**config.mk**
```make
export PLATFORM = ihp-sg13g2
export DESIGN_NAME = keypad_scanner
export DESIGN_NICKNAME = d
export VERILOG_FILES = /design/src/rtl/keypad_scanner.sv
export SDC_FILE = /design/constraint.sdc
export NUM_CORES = 1
export LEC_CHECK = 0
export BUFFER_PORTS_ARGS = -buffer_cell sg13g2_buf_4
export CAP_MARGIN = 20
export CORE_UTILIZATION = 45
export CTS_CLUSTER_DIAMETER = 80
export DETAILED_ROUTE_END_ITERATION = 10
export PLACE_DENSITY_LB_ADDON = 0.3
export SKIP_LAST_GASP = 1
export SLEW_MARGIN = 0
export SYNTH_ARGS = -nofsm -noshare
export SYNTH_HDL_FRONTEND = slang
export SYNTH_SLANG_ARGS = --single-unit
```
**constraint.sdc**
```tcl
create_clock -name clk -period 2.9 [get_ports clk]
set_input_delay 0.435 -clock clk [delete_from_list [all_inputs] [get_ports clk]]
set_output_delay 0.435 -clock clk [all_outputs]
set_load 0.02 [all_outputs]
```
**src/rtl/keypad_scanner.sv**
```systemverilog
// keypad_scanner: 4x4 matrix keypad scanner with frame-level debounce and a one-cycle press strobe
module keypad_scanner #(
    parameter int SCAN_DIV = 1000,
    parameter int DEBOUNCE = 4
) (
    input  logic       clk,
    input  logic       rst_n,
    input  logic [3:0] col_n,
    output logic [3:0] row_n,
    output logic [3:0] key,
    output logic       key_valid,
    output logic       key_down
);
    localparam int DW = $clog2(SCAN_DIV);
    localparam int CW = $clog2(DEBOUNCE + 1);
    localparam logic [DW-1:0] DIV_MAX = DW'(SCAN_DIV - 1);
    localparam logic [CW-1:0] DEB = CW'(DEBOUNCE);

    typedef enum logic {IDLE, PRESSED} state_t;
    typedef enum logic [1:0] {NONE, SINGLE, MULTI} cls_t;

    logic [3:0]      meta_q, col_q;
    logic [DW-1:0]   div_q, div_d;
    logic [1:0]      r_q, r_d;
    logic [2:0][3:0] acc_q, acc_d;
    cls_t            last_cls_q, last_cls_d, cls;
    logic [3:0]      last_code_q, last_code_d, code;
    logic [CW-1:0]   stable_q, stable_d;
    state_t          state_q, state_d;
    logic [3:0]      key_q, key_d;
    logic            key_valid_q, key_valid_d;
    logic [15:0]     map;
    logic            sample, frame_end, same;

    always_comb begin
        sample = div_q == DIV_MAX;
        frame_end = sample && r_q == 2'd3;
        div_d = sample ? '0 : div_q + 1'b1;
        r_d = sample ? r_q + 2'd1 : r_q;
        for (int i = 0; i < 3; i++) acc_d[i] = (sample && r_q == 2'(i)) ? ~col_q : acc_q[i];
        // row 3 is classified straight from the live sample, so it never needs a slot
        map = {~col_q, acc_q};
        cls = map == '0 ? NONE : $countones(map) == 1 ? SINGLE : MULTI;
        code = '0;
        for (int i = 0; i < 16; i++) if (cls == SINGLE && map[i]) code = 4'(i);
        same = cls == last_cls_q && code == last_code_q;
        last_cls_d = frame_end ? cls : last_cls_q;
        last_code_d = frame_end ? code : last_code_q;
        stable_d = !frame_end ? stable_q : !same ? CW'(1) : stable_q == DEB ? stable_q : stable_q + 1'b1;
        key_valid_d = frame_end && state_q == IDLE && cls == SINGLE && stable_d == DEB;
        key_d = key_valid_d ? code : key_q;
        state_d = key_valid_d ? PRESSED :
                  (frame_end && state_q == PRESSED && cls == NONE && stable_d == DEB) ? IDLE : state_q;
    end

    always_ff @(posedge clk or negedge rst_n) begin
        if (!rst_n) begin
            meta_q      <= '1;
            col_q       <= '1;
            div_q       <= '0;
            r_q         <= '0;
            acc_q       <= '0;
            last_cls_q  <= NONE;
            last_code_q <= '0;
            stable_q    <= DEB;
            state_q     <= IDLE;
            key_q       <= '0;
            key_valid_q <= 1'b0;
        end else begin
            meta_q      <= col_n;
            col_q       <= meta_q;
            div_q       <= div_d;
            r_q         <= r_d;
            acc_q       <= acc_d;
            last_cls_q  <= last_cls_d;
            last_code_q <= last_code_d;
            stable_q    <= stable_d;
            state_q     <= state_d;
            key_q       <= key_d;
            key_valid_q <= key_valid_d;
        end
    end

    assign row_n     = ~(4'b0001 << r_q);
    assign key       = key_q;
    assign key_valid = key_valid_q;
    assign key_down  = state_q == PRESSED;
endmodule

```
Yosys cells after proc, flatten, opt, wreduce, memory -nomap -nowiden. Cells that the tools add are included.

Flip-flop bits (word level): 47. Bits in latches: 0. RAM bits: 0. Memory bits (read-only): 0. Input port bits: 6. Output and inout port bits: 10. Logic and storage cells: 98. Memories: 0.

$add $sub $neg: 18. $mul: 0. Div/mod/pow operators: 0. $lt $le $gt $ge: 0. Equality and inequality tests: 10. Shift-type cells: 1. Muxes and demuxes: 23. Bitwise gates (word level): 3. Reductions and logical operators: 30.

Operator list (number): two-way mux 4 bit (11); logical AND 1 bit (26); adder 1 x 1 -> 2 bit (8); logical NOT 16 bit (1); adder 2 x 2 -> 3 bit (4); two-way mux 3 bit (4); adder 10 x 1 -> 10 bit (second input constant) (1); == test 10 bit (second input constant) (1); two-way mux 10 bit (1); adder 3 x 3 -> 4 bit (2); two-way mux 2 bit (4); inverter 4 bit (2); == test 3 bit (second input constant) (2); adder 4 x 4 -> 5 bit (1); == test 5 x 1 -> 1 bit (second input constant) (1); == test 2 x 1 -> 1 bit (second input constant) (2); == test 2 bit (second input constant) (2); == test 4 bit (1); logical NOT 2 bit (2); << shifter 1 x 2 -> 4 bit (first input constant) (1); adder 3 x 1 -> 3 bit (second input constant) (1); two-way mux 1 bit (3); adder 2 x 1 -> 2 bit (second input constant) (1); == test 2 bit (1); 2 further kinds (2).

Logic depth before layout (Yosys ltp). Gate-level depths: netlist of the first run.

Depth after elaboration: 33. Depth in mapped cells: 14. Gate-level depth less buffers: 11.

Worst setup path after synthesis of the first run. OpenSTA, ideal clock, no wires.

Kind: register -> register. Start: register acc_q[7] (netlist bit). End: register state_q, in the netlist key_down. Library setup time: 122 ps. Data arrival time: 1944 ps. Data required time: 2778 ps. Slack: 834 ps. Stages on the path, launching flop included: 14. Path buffers: 2. Clock period less this slack: 2066 ps. Path through: dfrbpq_1 > xnor2_1 > xnor2_1 > xor2_1 > xnor2_1 > o21ai_1 > or2_1 > and4_2 > or3_1 > buf_2 > nand4_1 > buf_4 > a21o_1 > mux2_1.

Cells in the longest elaborated chain, start to end: 31. Elaborated cells between the ends (all ways): 52. Those cells by class: 4 x add/sub; 5 x eq/ne; 20 x mux; 23 x reduce/logical.

Ends and longest elaborated chain: start, declared (RTL line 25) `logic [2:0][3:0] acc_q, acc_d;`; start signal, assigned (RTL line 62) `acc_q <= '0;`; start signal, assigned (RTL line 74) `acc_q <= acc_d;`; adder 1 x 1 -> 2 bit (not written as such) (RTL line 43) `cls = map == '0 ? NONE : $countones(map) == 1 ? SINGLE : MULTI;`; adder 2 x 2 -> 3 bit (not written as such) (RTL line 43); adder 3 x 3 -> 4 bit (not written as such) (RTL line 43); adder 4 x 4 -> 5 bit (not written as such) (RTL line 43); == test 5 x 1 -> 1 bit (RTL line 43); two-way mux 2 bit (2 in series) (RTL line 43); == test 2 x 1 -> 1 bit (RTL line 45, 50); logical AND 1 bit (RTL line 45) `for (int i = 0; i < 16; i++) if (cls == SINGLE && map[i]) code = 4'(i);`; (+3 left out); two-way mux 3 bit (RTL line 45); two-way mux 4 bit (11 in series) (RTL line 45); == test 4 bit (RTL line 46) `same = cls == last_cls_q && code == last_code_q;`; logical AND 1 bit (RTL line 46); two-way mux 3 bit (2 in series) (RTL line 49) `stable_d = !frame_end ? stable_q : !same ? CW'(1) : stable_q == DEB ? stable_q : stable_q + 1'b1;`; == test 3 bit (RTL line 50, 53); logical AND 1 bit (on tied branches) (RTL line 50, 53); two-way mux 1 bit or nonzero test 2 bit (tied branches); end signal, assigned (RTL line 78) `state_q <= state_d;`; end, declared (RTL line 29) `state_t state_q, state_d;`.

Several ways; a longest one is shown, not always the timed one. A chain may end at the register's enable or synchronous reset.

Worst setup path after layout of the first run. Ends and elaborated chain as after synthesis.

==> impl_metrics.py, run 1 <==
metrics = {
    "run_status": {
        "status": "finished, final reports clean",
    },
    "grt": {
        "antenna_found_initial": 0,
        "track_usage_pct": 5.83,
        "grt_overflow": 0,
        "grt_max_degree": 9,
        "grt_pass1_wl_um": 13800,
        "first_global_vias": 2475,
    },
    "setup_path": {
        "crit_path_frequent_cell": "xnor2_1",
        "crit_chain": "xnor2_1 -> xnor2_1 -> xor2_1 -> xnor2_1 -> o21ai_1 -> or2_1 -> and4_2 -> or3_1 -> nand4_1 -> a21o_1 -> mux2_1",
        "crit_path_start": "acc_q[7]$_DFFE_PN0P_",
        "max_stage_delay_ns": 0.36,
        "critPathLaunchType": "flop",
        "crit_family": "XOR/XNOR gates",
        "cp.required_ns": 3.02,
        "cp-end-kind": "flop",
        "worst-path-buf-inv": 0,
        "path_class": "reg -> reg",
        "arrival_ns": 2.55,
        "crit_slowest_cell": "nand4_1",
        "worstPathMaxFanout": 8,
        "r2r_start": "acc_q[7]$_DFFE_PN0P_",
    },
    "placed_design": {
        "dpl.hpwl_um": 6160,
        "dp.cells": 344,
        "portBuffers": 15,
        "pre_cts_ws_ns": 0.503,
        "place_area_um2": 5390,
        "gp_congestion": 0.483,
    },
    "logic_synthesis": {
        "yosysTopAreaCell": "dfrbpq_1",
        "synthesis.nets": 334,
        "synthFlopType": "dfrbpq_1",
        "seq_area_frac_synth_pct": 44.4,
        "synth.avg_cell_area_um2": 15.8,
        "netlist_area_um2": 5180,
        "synthTopCellsByArea": "dfrbpq_1 (44%), xnor2_1 (6.2%), mux2_1 (4.6%)",
        "yosysWarnings": 1,
        "syn-instance-count": 328,
        "ys_types": 31,
        "synth_top_area_share_pct": 44.4,
        "ys_seq_elements": 47,
    },
    "detailed_routing": {
        "drt_first_pass_iters": 4,
        "highest_layer": "Metal4",
        "dr.first_iter.drc_count": 178,
        "route.detailed.drc": 0,
        "num_vias": 2364,
        "wl_metal2_um": 4170,
        "routed_wl_um": 7930,
        "routedWlPerCell_um": 22.4,
        "ant_nets": 0,
        "wl_metal4_um": 237,
        "vias_per_cell": 6.68,
        "dr_wl_metal3_um": 3530,
    },
    "cells_and_area": {
        "area_growth_pct": 6.55,
        "layout-drive-gt1-share_pct": 7.91,
        "n_antenna_cell": 0,
        "fin_area_um2": 5520,
        "final_core_util_pct": 48.8,
        "num-nets-final": 361,
        "layout.cells.non_filler": 354,
    },
    "pwr": {
        "pwr-share-comb_pct": 6.1,
        "netSwitchingFraction_pct": 15.5,
        "pwr-share-seq_pct": 73.0,
        "intPower_mw": 1.01,
        "irDropWorstVdd_mv": 2.06,
        "powerDensity_nw_per_um2": 217,
        "p_switching_mw": 0.185,
        "leakage_nw": 386,
        "clkPwrFrac_pct": 20.8,
    },
    "clocking": {
        "clkLatencyLatePin_ns": 0.23,
        "cts_root_buf": "buf_4",
        "cts_sinks": 47,
        "cts_made_buffers": 9,
        "postCtsSetupBuffers": 0,
        "ctsHtreeMaxLevel": 3,
        "cts_tree": "built",
        "cts_hold_buffers": 0,
        "cts_max_path_buffers": 2,
        "clkTransAtPathRegs_ns": 0.05,
        "cts_resized": 0,
    },
    "sta": {
        "slew-limit-headroom_pct": 83.2,
        "rsz0062_at_grt": "no",
        "fin_ws_ns": 0.466,
        "skew_ns": 0.00818,
        "finalSetupTns_ns": 0,
        "min_period_ns": 2.43,
        "fmax_ghz": 0.411,
        "fin_crit_sh_pct": 83.9,
        "drv_fanout": 0,
        "hold_viol": 0,
        "slew_viol_final": 0,
        "tightestPinTransition_ns": 0.420,
        "finalSetupViolCount": 0,
    },
    "floorplan": {
        "io_pins": 16,
        "core_area_um2": 11300,
        "dieArea_um2": 20300,
        "start_util_pct": 45.8,
        "tap_cells": 0,
        "die_y_um": 142,
        "die_w_um": 142,
        "rows": 28,
    },
    "run": {
        "cap_violations": 0,
    },
    "worst_hold_path": {
        "hold_start": "meta_q[1]$_DFF_PN1_",
        "holdCritPathClass": "reg -> reg",
    },
}
[cell usage in the layout (no fill, tap or decap), drive strengths merged, types with 5 or more instances in the layout]
cell,Yosys,layout
a21o,10,10
a21oi,24,24
a22oi,8,8
and2,10,10
buf,16,41
dfrbpq,47,47
inv,14,15
mux2,15,15
nand2,30,30
nand2b,6,6
nand3,8,8
nand4,9,9
nor2,26,26
nor3,14,14
nor4,14,14
o21ai,20,20
or2,5,5
xnor2,22,22
xor2,10,10
[flip-flops by register name, indices dropped and copies added, names as in the netlist]
register / count
col_q: 4
key_down: 1
div_q: 10
r_q: 2
key_valid: 1
stable_q: 3
acc_q: 12
last_code_q: 4
meta_q: 4
key: 4
last_cls_q: 2
[synth_stat cells (3+ instances only)]
cell      count
a21o_1       10
a21oi_1      23
a22oi_1       8
and2_1       10
and3_1        4
buf_1        10
buf_2         4
dfrbpq_1     47
inv_1        14
mux2_1       13
nand2_1      30
nand2b_1      6
nand3_1       8
nand3b_1      4
nand4_1       9
nor2_1       26
nor3_1       14
nor4_1       14
o21ai_1      20
or2_1         5
or3_1         3
xnor2_1      22
xor2_1       10
[worst register-to-register path, delay by kind of cell, from the launching register on]
kind / cells / stage delay, ns
AO/OA/AOI/OAI: 2 / 0.32
flip-flops: 1 / 0.24
XOR/XNOR: 4 / 0.85
AND/OR/NAND/NOR: 4 / 0.81
multiplexers: 1 / 0.11
[layout make-up]
| cell class | instances | area [um^2] |
|---|---|---|
| Fill cell | 673 | 5810 |
| Clock inverter | 1 | 5.44 |
| Timing Repair Buffer | 32 | 341 |
| Inverter | 14 | 76.2 |
| Multi-Input combinational cell | 251 | 2670 |
| Clock buffer | 9 | 131 |
| Sequential cell | 47 | 2300 |
[kinds of logic after synthesis]
logic type | Yosys count | share of synthesized area (%)
AO/OA/AOI/OAI | 64 | 12.5
XOR/XNOR | 32 | 8.96
buffers and inverters | 30 | 4.13
flip-flops | 47 | 44.4
multiplexers | 15 | 5.32
AND/OR/NAND/NOR | 140 | 24.7
[power groups by stage]
stage          clock (mW)  combinational, mW  sequential (mW)
2_1_floorplan           0             0.0486            0.884
3_3_place_gp            0             0.0718            0.885
3_5_place_dp            0             0.0726            0.885
4_1_cts             0.258             0.0730            0.873
5_1_grt             0.281             0.0826            0.873
6_report            0.249             0.0733            0.874
[per-layer routing]
metal | vias to the layer above | GRT usage, %
Metal1 | 1245 | -
Metal2 | 1069 | 14.6
Metal3 | 50 | 9.17
Metal4 | 0 | 0.184
Metal5 | - | 0
[per-stage QoR]
stage	power (mW)	hold WS, ns
floorplan	0.932	0.184
global placement	0.956	0.184
detailed placement	0.957	0.184
CTS	1.20	0.196
global route	1.24	0.199
finish	1.20	0.195
[final timing paths]
kind                                               to  slack, ns  depth (start not counted)
worst max-delay path             key_down$_DFFE_PN0P_       0.47                         11
worst min-delay path               col_q[1]$_DFF_PN1_       0.20                          0
worst max register to register   key_down$_DFFE_PN0P_       0.47                         11
worst min register to register     col_q[1]$_DFF_PN1_       0.20                          0
max in group asynchronous        acc_q[1]$_DFFE_PN0P_       1.86                          4
min in group asynchronous       stable_q[1]$_DFF_PN0_       0.40                          1
Power figures use the tool's default switching activity.
==> run 2, diff against run 1 <==
==> constraint.sdc (replaced) <==
create_clock -name clk -period 2.16 [get_ports clk]
set_input_delay 0.324 -clock clk [delete_from_list [all_inputs] [get_ports clk]]
set_output_delay 0.324 -clock clk [all_outputs]
set_load 0.02 [all_outputs]
==> run 2 against run 1 <==
Die area did not move. Clock power rose by 37%. Largest cell class unchanged. Non-clock buffer count grew 32. Sequential share of layout area down 2.3 points. First-iteration DRC count up 5.1%. Flip-flop and latch count is the same. Sequential power rose by 34%. Design area rose by 6.2%. Combinational power up 68%. Setup slack lost 0.36 ns. Utilization up 3.0 points. Largest power group unchanged.
==> impl_metrics.py, run 2 (synthesized netlist as in run 1, its figures left out) <==
metrics = {
    "pwr": {
        "irDropWorstVdd_mv": 3.71,
        "total_power_mw": 1.63,
        "leakage_nw": 360,
        "powerDensity_nw_per_um2": 279,
    },
    "cells_and_area": {
        "multiInputGateArea_um2": 2740,
        "largest_reg_flops": 12,
        "layout_common_cells": "dfrbpq_1 (44), buf_1 (42), nand2_1 (29), nor2_1 (26), buf_4 (24)",
        "largest-register": "acc_q",
        "fillCellCount": 695,
        "final_common_cell": "dfrbpq_1",
        "n_antenna_cell": 0,
        "layout-drive-gt1-share_pct": 13.0,
        "area_growth_pct": 13.1,
        "regArea_um2": 2310,
        "num-nets-final": 393,
        "layout.cells.non_filler": 386,
        "fin_area_um2": 5860,
        "largest_registers": "acc_q x12, div_q x10",
    },
    "sta": {
        "fin_ws_ns": 0.105,
        "min_period_ns": 2.06,
        "fmax_ghz": 0.487,
        "rsz0062_at_grt": "yes",
        "tightestPinTransition_ns": 0.348,
        "slew_viol_final": 0,
        "skew_ns": 0.00570,
        "hold_viol": 0,
        "fin_crit_sh_pct": 95.2,
        "finalSetupViolCount": 0,
        "drv_fanout": 0,
        "slew-limit-headroom_pct": 86.1,
    },
    "setup_path": {
        "crit_path_start": "acc_q[9]$_DFFE_PN0P_",
        "reg2reg_to": "key[1]$_DFFE_PN0P_",
        "worstPathMaxFanout": 6,
        "crit_chain": "xnor2_1 -> buf_2 -> mux2_2 -> a22oi_1 -> and2_1 -> and3_2 -> o21ai_1 -> buf_2 -> a21oi_2 -> or3_1 -> buf_8 -> and4_2 -> nor4_1 -> nor3_1",
        "max_stage_delay_ns": 0.21,
        "crit_path_frequent_cell": "buf_2",
        "cp-end-kind": "flop",
        "crit_end": "key[1]$_DFFE_PN0P_",
        "critPathLaunchType": "flop",
        "path_class": "reg -> reg",
        "r2r_start": "acc_q[9]$_DFFE_PN0P_",
        "crit_slowest_cell": "mux2_2",
        "arrival_ns": 2.16,
        "cp.required_ns": 2.26,
        "rrSetupSlack_ns": 0.10,
        "r2r_cells": 14,
    },
    "grt": {
        "grt_pass1_wl_um": 14200,
        "track_usage_pct": 6.10,
        "grt_overflow": 0,
        "grt_max_degree": 9,
        "first_global_vias": 2437,
        "antenna_found_initial": 0,
    },
    "placed_design": {
        "pre_cts_ws_ns": 0.00959,
        "place_area_um2": 5520,
        "gp_congestion": 0.482,
        "dpl.hpwl_um": 6540,
        "portBuffers": 15,
        "dp.cells": 363,
    },
    "clocking": {
        "ctsHtreeMaxLevel": 3,
        "cts_tree": "built",
        "cts_max_path_buffers": 2,
        "clkTransAtPathRegs_ns": 0.05,
        "clkLatencyLatePin_ns": 0.24,
        "cts_made_buffers": 9,
        "cts_sinks": 47,
        "cts_hold_buffers": 0,
        "cts_root_buf": "buf_4",
    },
    "worst_hold_path": {
        "worst_hold_path.num_cells": 0,
        "holdCritPathClass": "reg -> reg",
    },
    "detailed_routing": {
        "vias_per_cell": 6.38,
        "routedWlPerCell_um": 21.9,
        "ant_nets": 0,
        "drt_first_pass_iters": 4,
        "route.detailed.drc": 0,
        "num_vias": 2464,
        "routed_wl_um": 8460,
        "dr.first_iter.drc_count": 187,
    },
    "floorplan": {
        "io_pins": 16,
        "rows": 28,
        "start_util_pct": 45.8,
        "die_w_um": 142,
        "die_y_um": 142,
        "core_area_um2": 11300,
        "tap_cells": 0,
        "dieArea_um2": 20300,
    },
    "run_status": {
        "status": "finished, final reports clean",
    },
    "run": {
        "cap_violations": 0,
    },
}
run 2: cell type report:
class                   count  share of cell area, %
multi-input cells         251                   46.8
clock buffers               9                   2.23
inverters                  14                   1.30
clock inverters             1                 0.0928
repair buffers             64                   10.2
flip-flops and latches     47                   39.4
run 2: layer usage:
metal,GRT usage (%),up-vias,routed length (um)
Metal1,-,1304,-
Metal2,15.9,1117,4620
Metal3,9.24,43,3610
Metal4,0,0,236
Metal5,0,-,0
run 2: worst max-delay path: cells and delay by family, from the launching register on:
family | cells | cell delay (ns)
buffers and inverters | 3 | 0.32
XOR/XNOR | 1 | 0.12
AND/OR/NAND/NOR | 6 | 0.81
multiplexers | 1 | 0.21
AO/OA/AOI/OAI | 3 | 0.27
flip-flops | 1 | 0.20
run 2: how the worst min path moves through the flow:
stage / from / end / slack (ns)
2_1_floorplan: meta_q[0]$_DFF_PN1_ / col_q[0]$_DFF_PN1_ / 0.18
3_3_place_gp: meta_q[3]$_DFF_PN1_ / col_q[3]$_DFF_PN1_ / 0.18
3_5_place_dp: meta_q[1]$_DFF_PN1_ / col_q[1]$_DFF_PN1_ / 0.18
4_1_cts: col_n[2] / meta_q[2]$_DFF_PN1_ / 0.19
5_1_grt: col_n[0] / meta_q[0]$_DFF_PN1_ / 0.18
6_report: meta_q[0]$_DFF_PN1_ / col_q[0]$_DFF_PN1_ / 0.20
run 2: repair_timing:
item | in CTS | in global routing
setup endpoints to repair | 1 | 15
gates cloned | 0 | 0
pin swaps | 1 | 16
setup buffers | 3 | 10
gates resized for setup | 0 | 20
run 2: report_power, final:
part,total (mW),switching (mW),internal (mW)
sequential,1.17,0.00204,1.17
clock,0.340,0.185,0.154
combinational,0.123,0.0722,0.0512
total,1.63,0.260,1.37
run 2: stage by stage:
stage / hold slack [ns] / TNS (ns) / util (%)
after floorplan: 0.184 / 0 / -
after global placement: 0.184 / 0 / 48.8
after detailed placement: 0.184 / 0 / 48.8
after CTS: 0.194 / 0 / 50.2
after global routing: 0.179 / -0.0798 / 51.8
final: 0.195 / 0 / 51.8
==> run 3, diff against run 2 <==
--- a/config.mk
+++ b/config.mk
@@ -10,6 +10,7 @@
 export CORE_UTILIZATION = 45
 export CTS_CLUSTER_DIAMETER = 80
 export DETAILED_ROUTE_END_ITERATION = 10
+export GPL_TIMING_DRIVEN = 0
 export PLACE_DENSITY_LB_ADDON = 0.3
 export SKIP_LAST_GASP = 1
 export SLEW_MARGIN = 0
==> run 3 against run 2 <==
The run now ends with setup timing unresolved. Fmax fell by 5.6%. Flip-flop and latch count unchanged. Clock skew grew 0.0065 ns. Global-route usage is 0.64 points higher.
==> impl_metrics.py, run 3 (synthesized netlist as in run 1, its figures left out) <==
metrics = {
    "run_status": {
        "status": "finished with violations",
        "violations": "setup timing",
    },
    "pwr": {
        "intPower_mw": 1.39,
        "p_switching_mw": 0.271,
        "pwr-share-comb_pct": 8.7,
        "irDropWorstVdd_mv": 3.46,
        "netSwitchingFraction_pct": 16.3,
        "leakage_nw": 355,
        "powerDensity_nw_per_um2": 267,
        "total_power_mw": 1.66,
        "pwr-share-seq_pct": 70.7,
        "clkPwrFrac_pct": 20.6,
    },
    "floorplan": {
        "rows": 28,
        "dieArea_um2": 20300,
        "io_pins": 16,
        "start_util_pct": 45.8,
        "die_w_um": 142,
        "tap_cells": 0,
        "core_area_um2": 11300,
        "die_y_um": 142,
    },
    "sta": {
        "fin_crit_sh_pct": 101,
        "skew_ns": 0.0122,
        "slew-limit-headroom_pct": 84.7,
        "drv_fanout": 0,
        "fmax_ghz": 0.459,
        "hold_viol": 0,
        "timing.hold.ws_ns": 0.196,
        "slew_viol_final": 0,
        "rsz0062_at_grt": "yes",
        "tightestPinTransition_ns": 0.384,
        "fin_ws_ns": -0.0168,
        "finalSetupTns_ns": -0.0207,
        "finalSetupViolCount": 2,
        "min_period_ns": 2.18,
    },
    "setup_path": {
        "worstPathMaxFanout": 8,
        "cp-end-kind": "flop",
        "cp.required_ns": 2.29,
        "path_class": "reg -> reg",
        "critPathLaunchType": "flop",
        "arrival_ns": 2.30,
    },
    "cells_and_area": {
        "layout_common_cells": "buf_1 (58), dfrbpq_1 (40), nand2_1 (29), buf_4 (29), nor2_1 (25)",
        "num-nets-final": 419,
        "fillCellCount": 616,
        "largest-register": "acc_q",
        "largest_reg_flops": 12,
        "final_common_cell": "buf_1",
        "fin_area_um2": 6210,
        "area_growth_pct": 19.8,
        "n_antenna_cell": 0,
        "layout.cells.non_filler": 412,
        "largest_registers": "acc_q x12, div_q x10",
        "final_core_util_pct": 54.8,
        "layout-drive-gt1-share_pct": 18.0,
    },
    "detailed_routing": {
        "dr.first_iter.drc_count": 176,
        "routedWlPerCell_um": 22.7,
        "routed_wl_um": 9370,
        "num_vias": 2631,
        "route.detailed.drc": 0,
        "ant_nets": 0,
        "vias_per_cell": 6.39,
        "drt_first_pass_iters": 4,
    },
    "grt": {
        "antenna_found_initial": 0,
        "grt_max_degree": 9,
        "grt_pass1_wl_um": 15900,
        "track_usage_pct": 6.74,
        "first_global_vias": 2725,
        "grt_overflow": 0,
    },
    "clocking": {
        "cts_tree": "built",
        "ctsHtreeMaxLevel": 3,
        "cts_root_buf": "buf_4",
        "cts_sinks": 47,
        "cts_max_path_buffers": 2,
        "cts_made_buffers": 9,
        "cts_hold_buffers": 0,
        "clkLatencyLatePin_ns": 0.24,
        "clkTransAtPathRegs_ns": 0.05,
    },
    "placed_design": {
        "dpl.hpwl_um": 6610,
        "gp_congestion": 0.482,
        "portBuffers": 15,
        "pre_cts_ws_ns": -0.390,
        "dp.cells": 360,
        "place_area_um2": 5520,
    },
    "run": {
        "cap_violations": 0,
    },
    "worst_hold_path": {
        "holdCritPathClass": "reg -> reg",
    },
}
==> run 3: cell types whose count changed in the layout (fill, tap and decap cells not counted), sizes merged <==
| cell | delta |
|---|---|
| buf | +26 |
==> run 3: critical path, cell delays in order (launching register included) <==
cell      delay, ns
dfrbpq_2       0.19
xnor2_1        0.09
buf_2          0.11
xnor2_1        0.14
xor2_1         0.18
xnor2_1        0.23
a21oi_1        0.14
nand2_1        0.09
and4_2         0.20
or3_1          0.14
buf_8          0.10
nand4_1        0.10
buf_4          0.13
a21o_1         0.12
mux2_1         0.11
==> run 3: layout make-up <==
| cell class | count | area, um^2 | share of cell area (%) |
|---|---|---|---|
| Timing Repair Buffer | 76 | 742 | 11.9 |
| Inverter | 14 | 76.2 | 1.23 |
| Multi-Input combinational cell | 251 | 2810 | 45.2 |
| Clock inverter | 1 | 5.44 | 0.0876 |
| Clock buffer | 9 | 131 | 2.10 |
| Buffer | 14 | 136 | 2.19 |
| Sequential cell | 47 | 2320 | 37.3 |
==> run 3: power groups by stage <==
stage	clock network [mW]	registers (mW)	logic (mW)
after floorplan	0	1.19	0.0652
after global placement	0	1.19	0.0940
after detailed placement	0	1.19	0.102
after CTS	0.353	1.17	0.112
after global routing	0.386	1.17	0.158
final	0.343	1.17	0.144
==> run 3: path summary, 6_finish.rpt <==
path | slack [ns] | endpoint | cells past startpoint | start
setup / recovery | -0.02 | key_down$_DFFE_PN0P_ | 14 | acc_q[7]$_DFFE_PN0P_
hold / removal | 0.20 | col_q[0]$_DFF_PN1_ | 0 | meta_q[0]$_DFF_PN1_
setup reg to reg | -0.02 | key_down$_DFFE_PN0P_ | 14 | acc_q[7]$_DFFE_PN0P_
hold reg to reg | 0.20 | col_q[0]$_DFF_PN1_ | 0 | meta_q[0]$_DFF_PN1_
max in group asynchronous | 0.80 | col_q[0]$_DFF_PN1_ | 5 | rst_n
min in group asynchronous | 0.54 | last_code_q[3]$_DFFE_PN0P_ | 2 | rst_n
==> run 3: per-layer routing <==
layer   track usage [%]  routed length (um)  up-vias
Metal3             10.3                3830       77
Metal2             17.3                5160     1189
Metal1                -                   -     1361
Metal4            0.184                 360        4
Metal5                0                  13        -
==> run 3: repair_timing <==
item / 4_1_cts / 5_1_grt
pin swaps: 14 / 32
endpoints found under the setup margin: 14 / 14
resized for setup: 20 / 28
setup buffers: 22 / 22
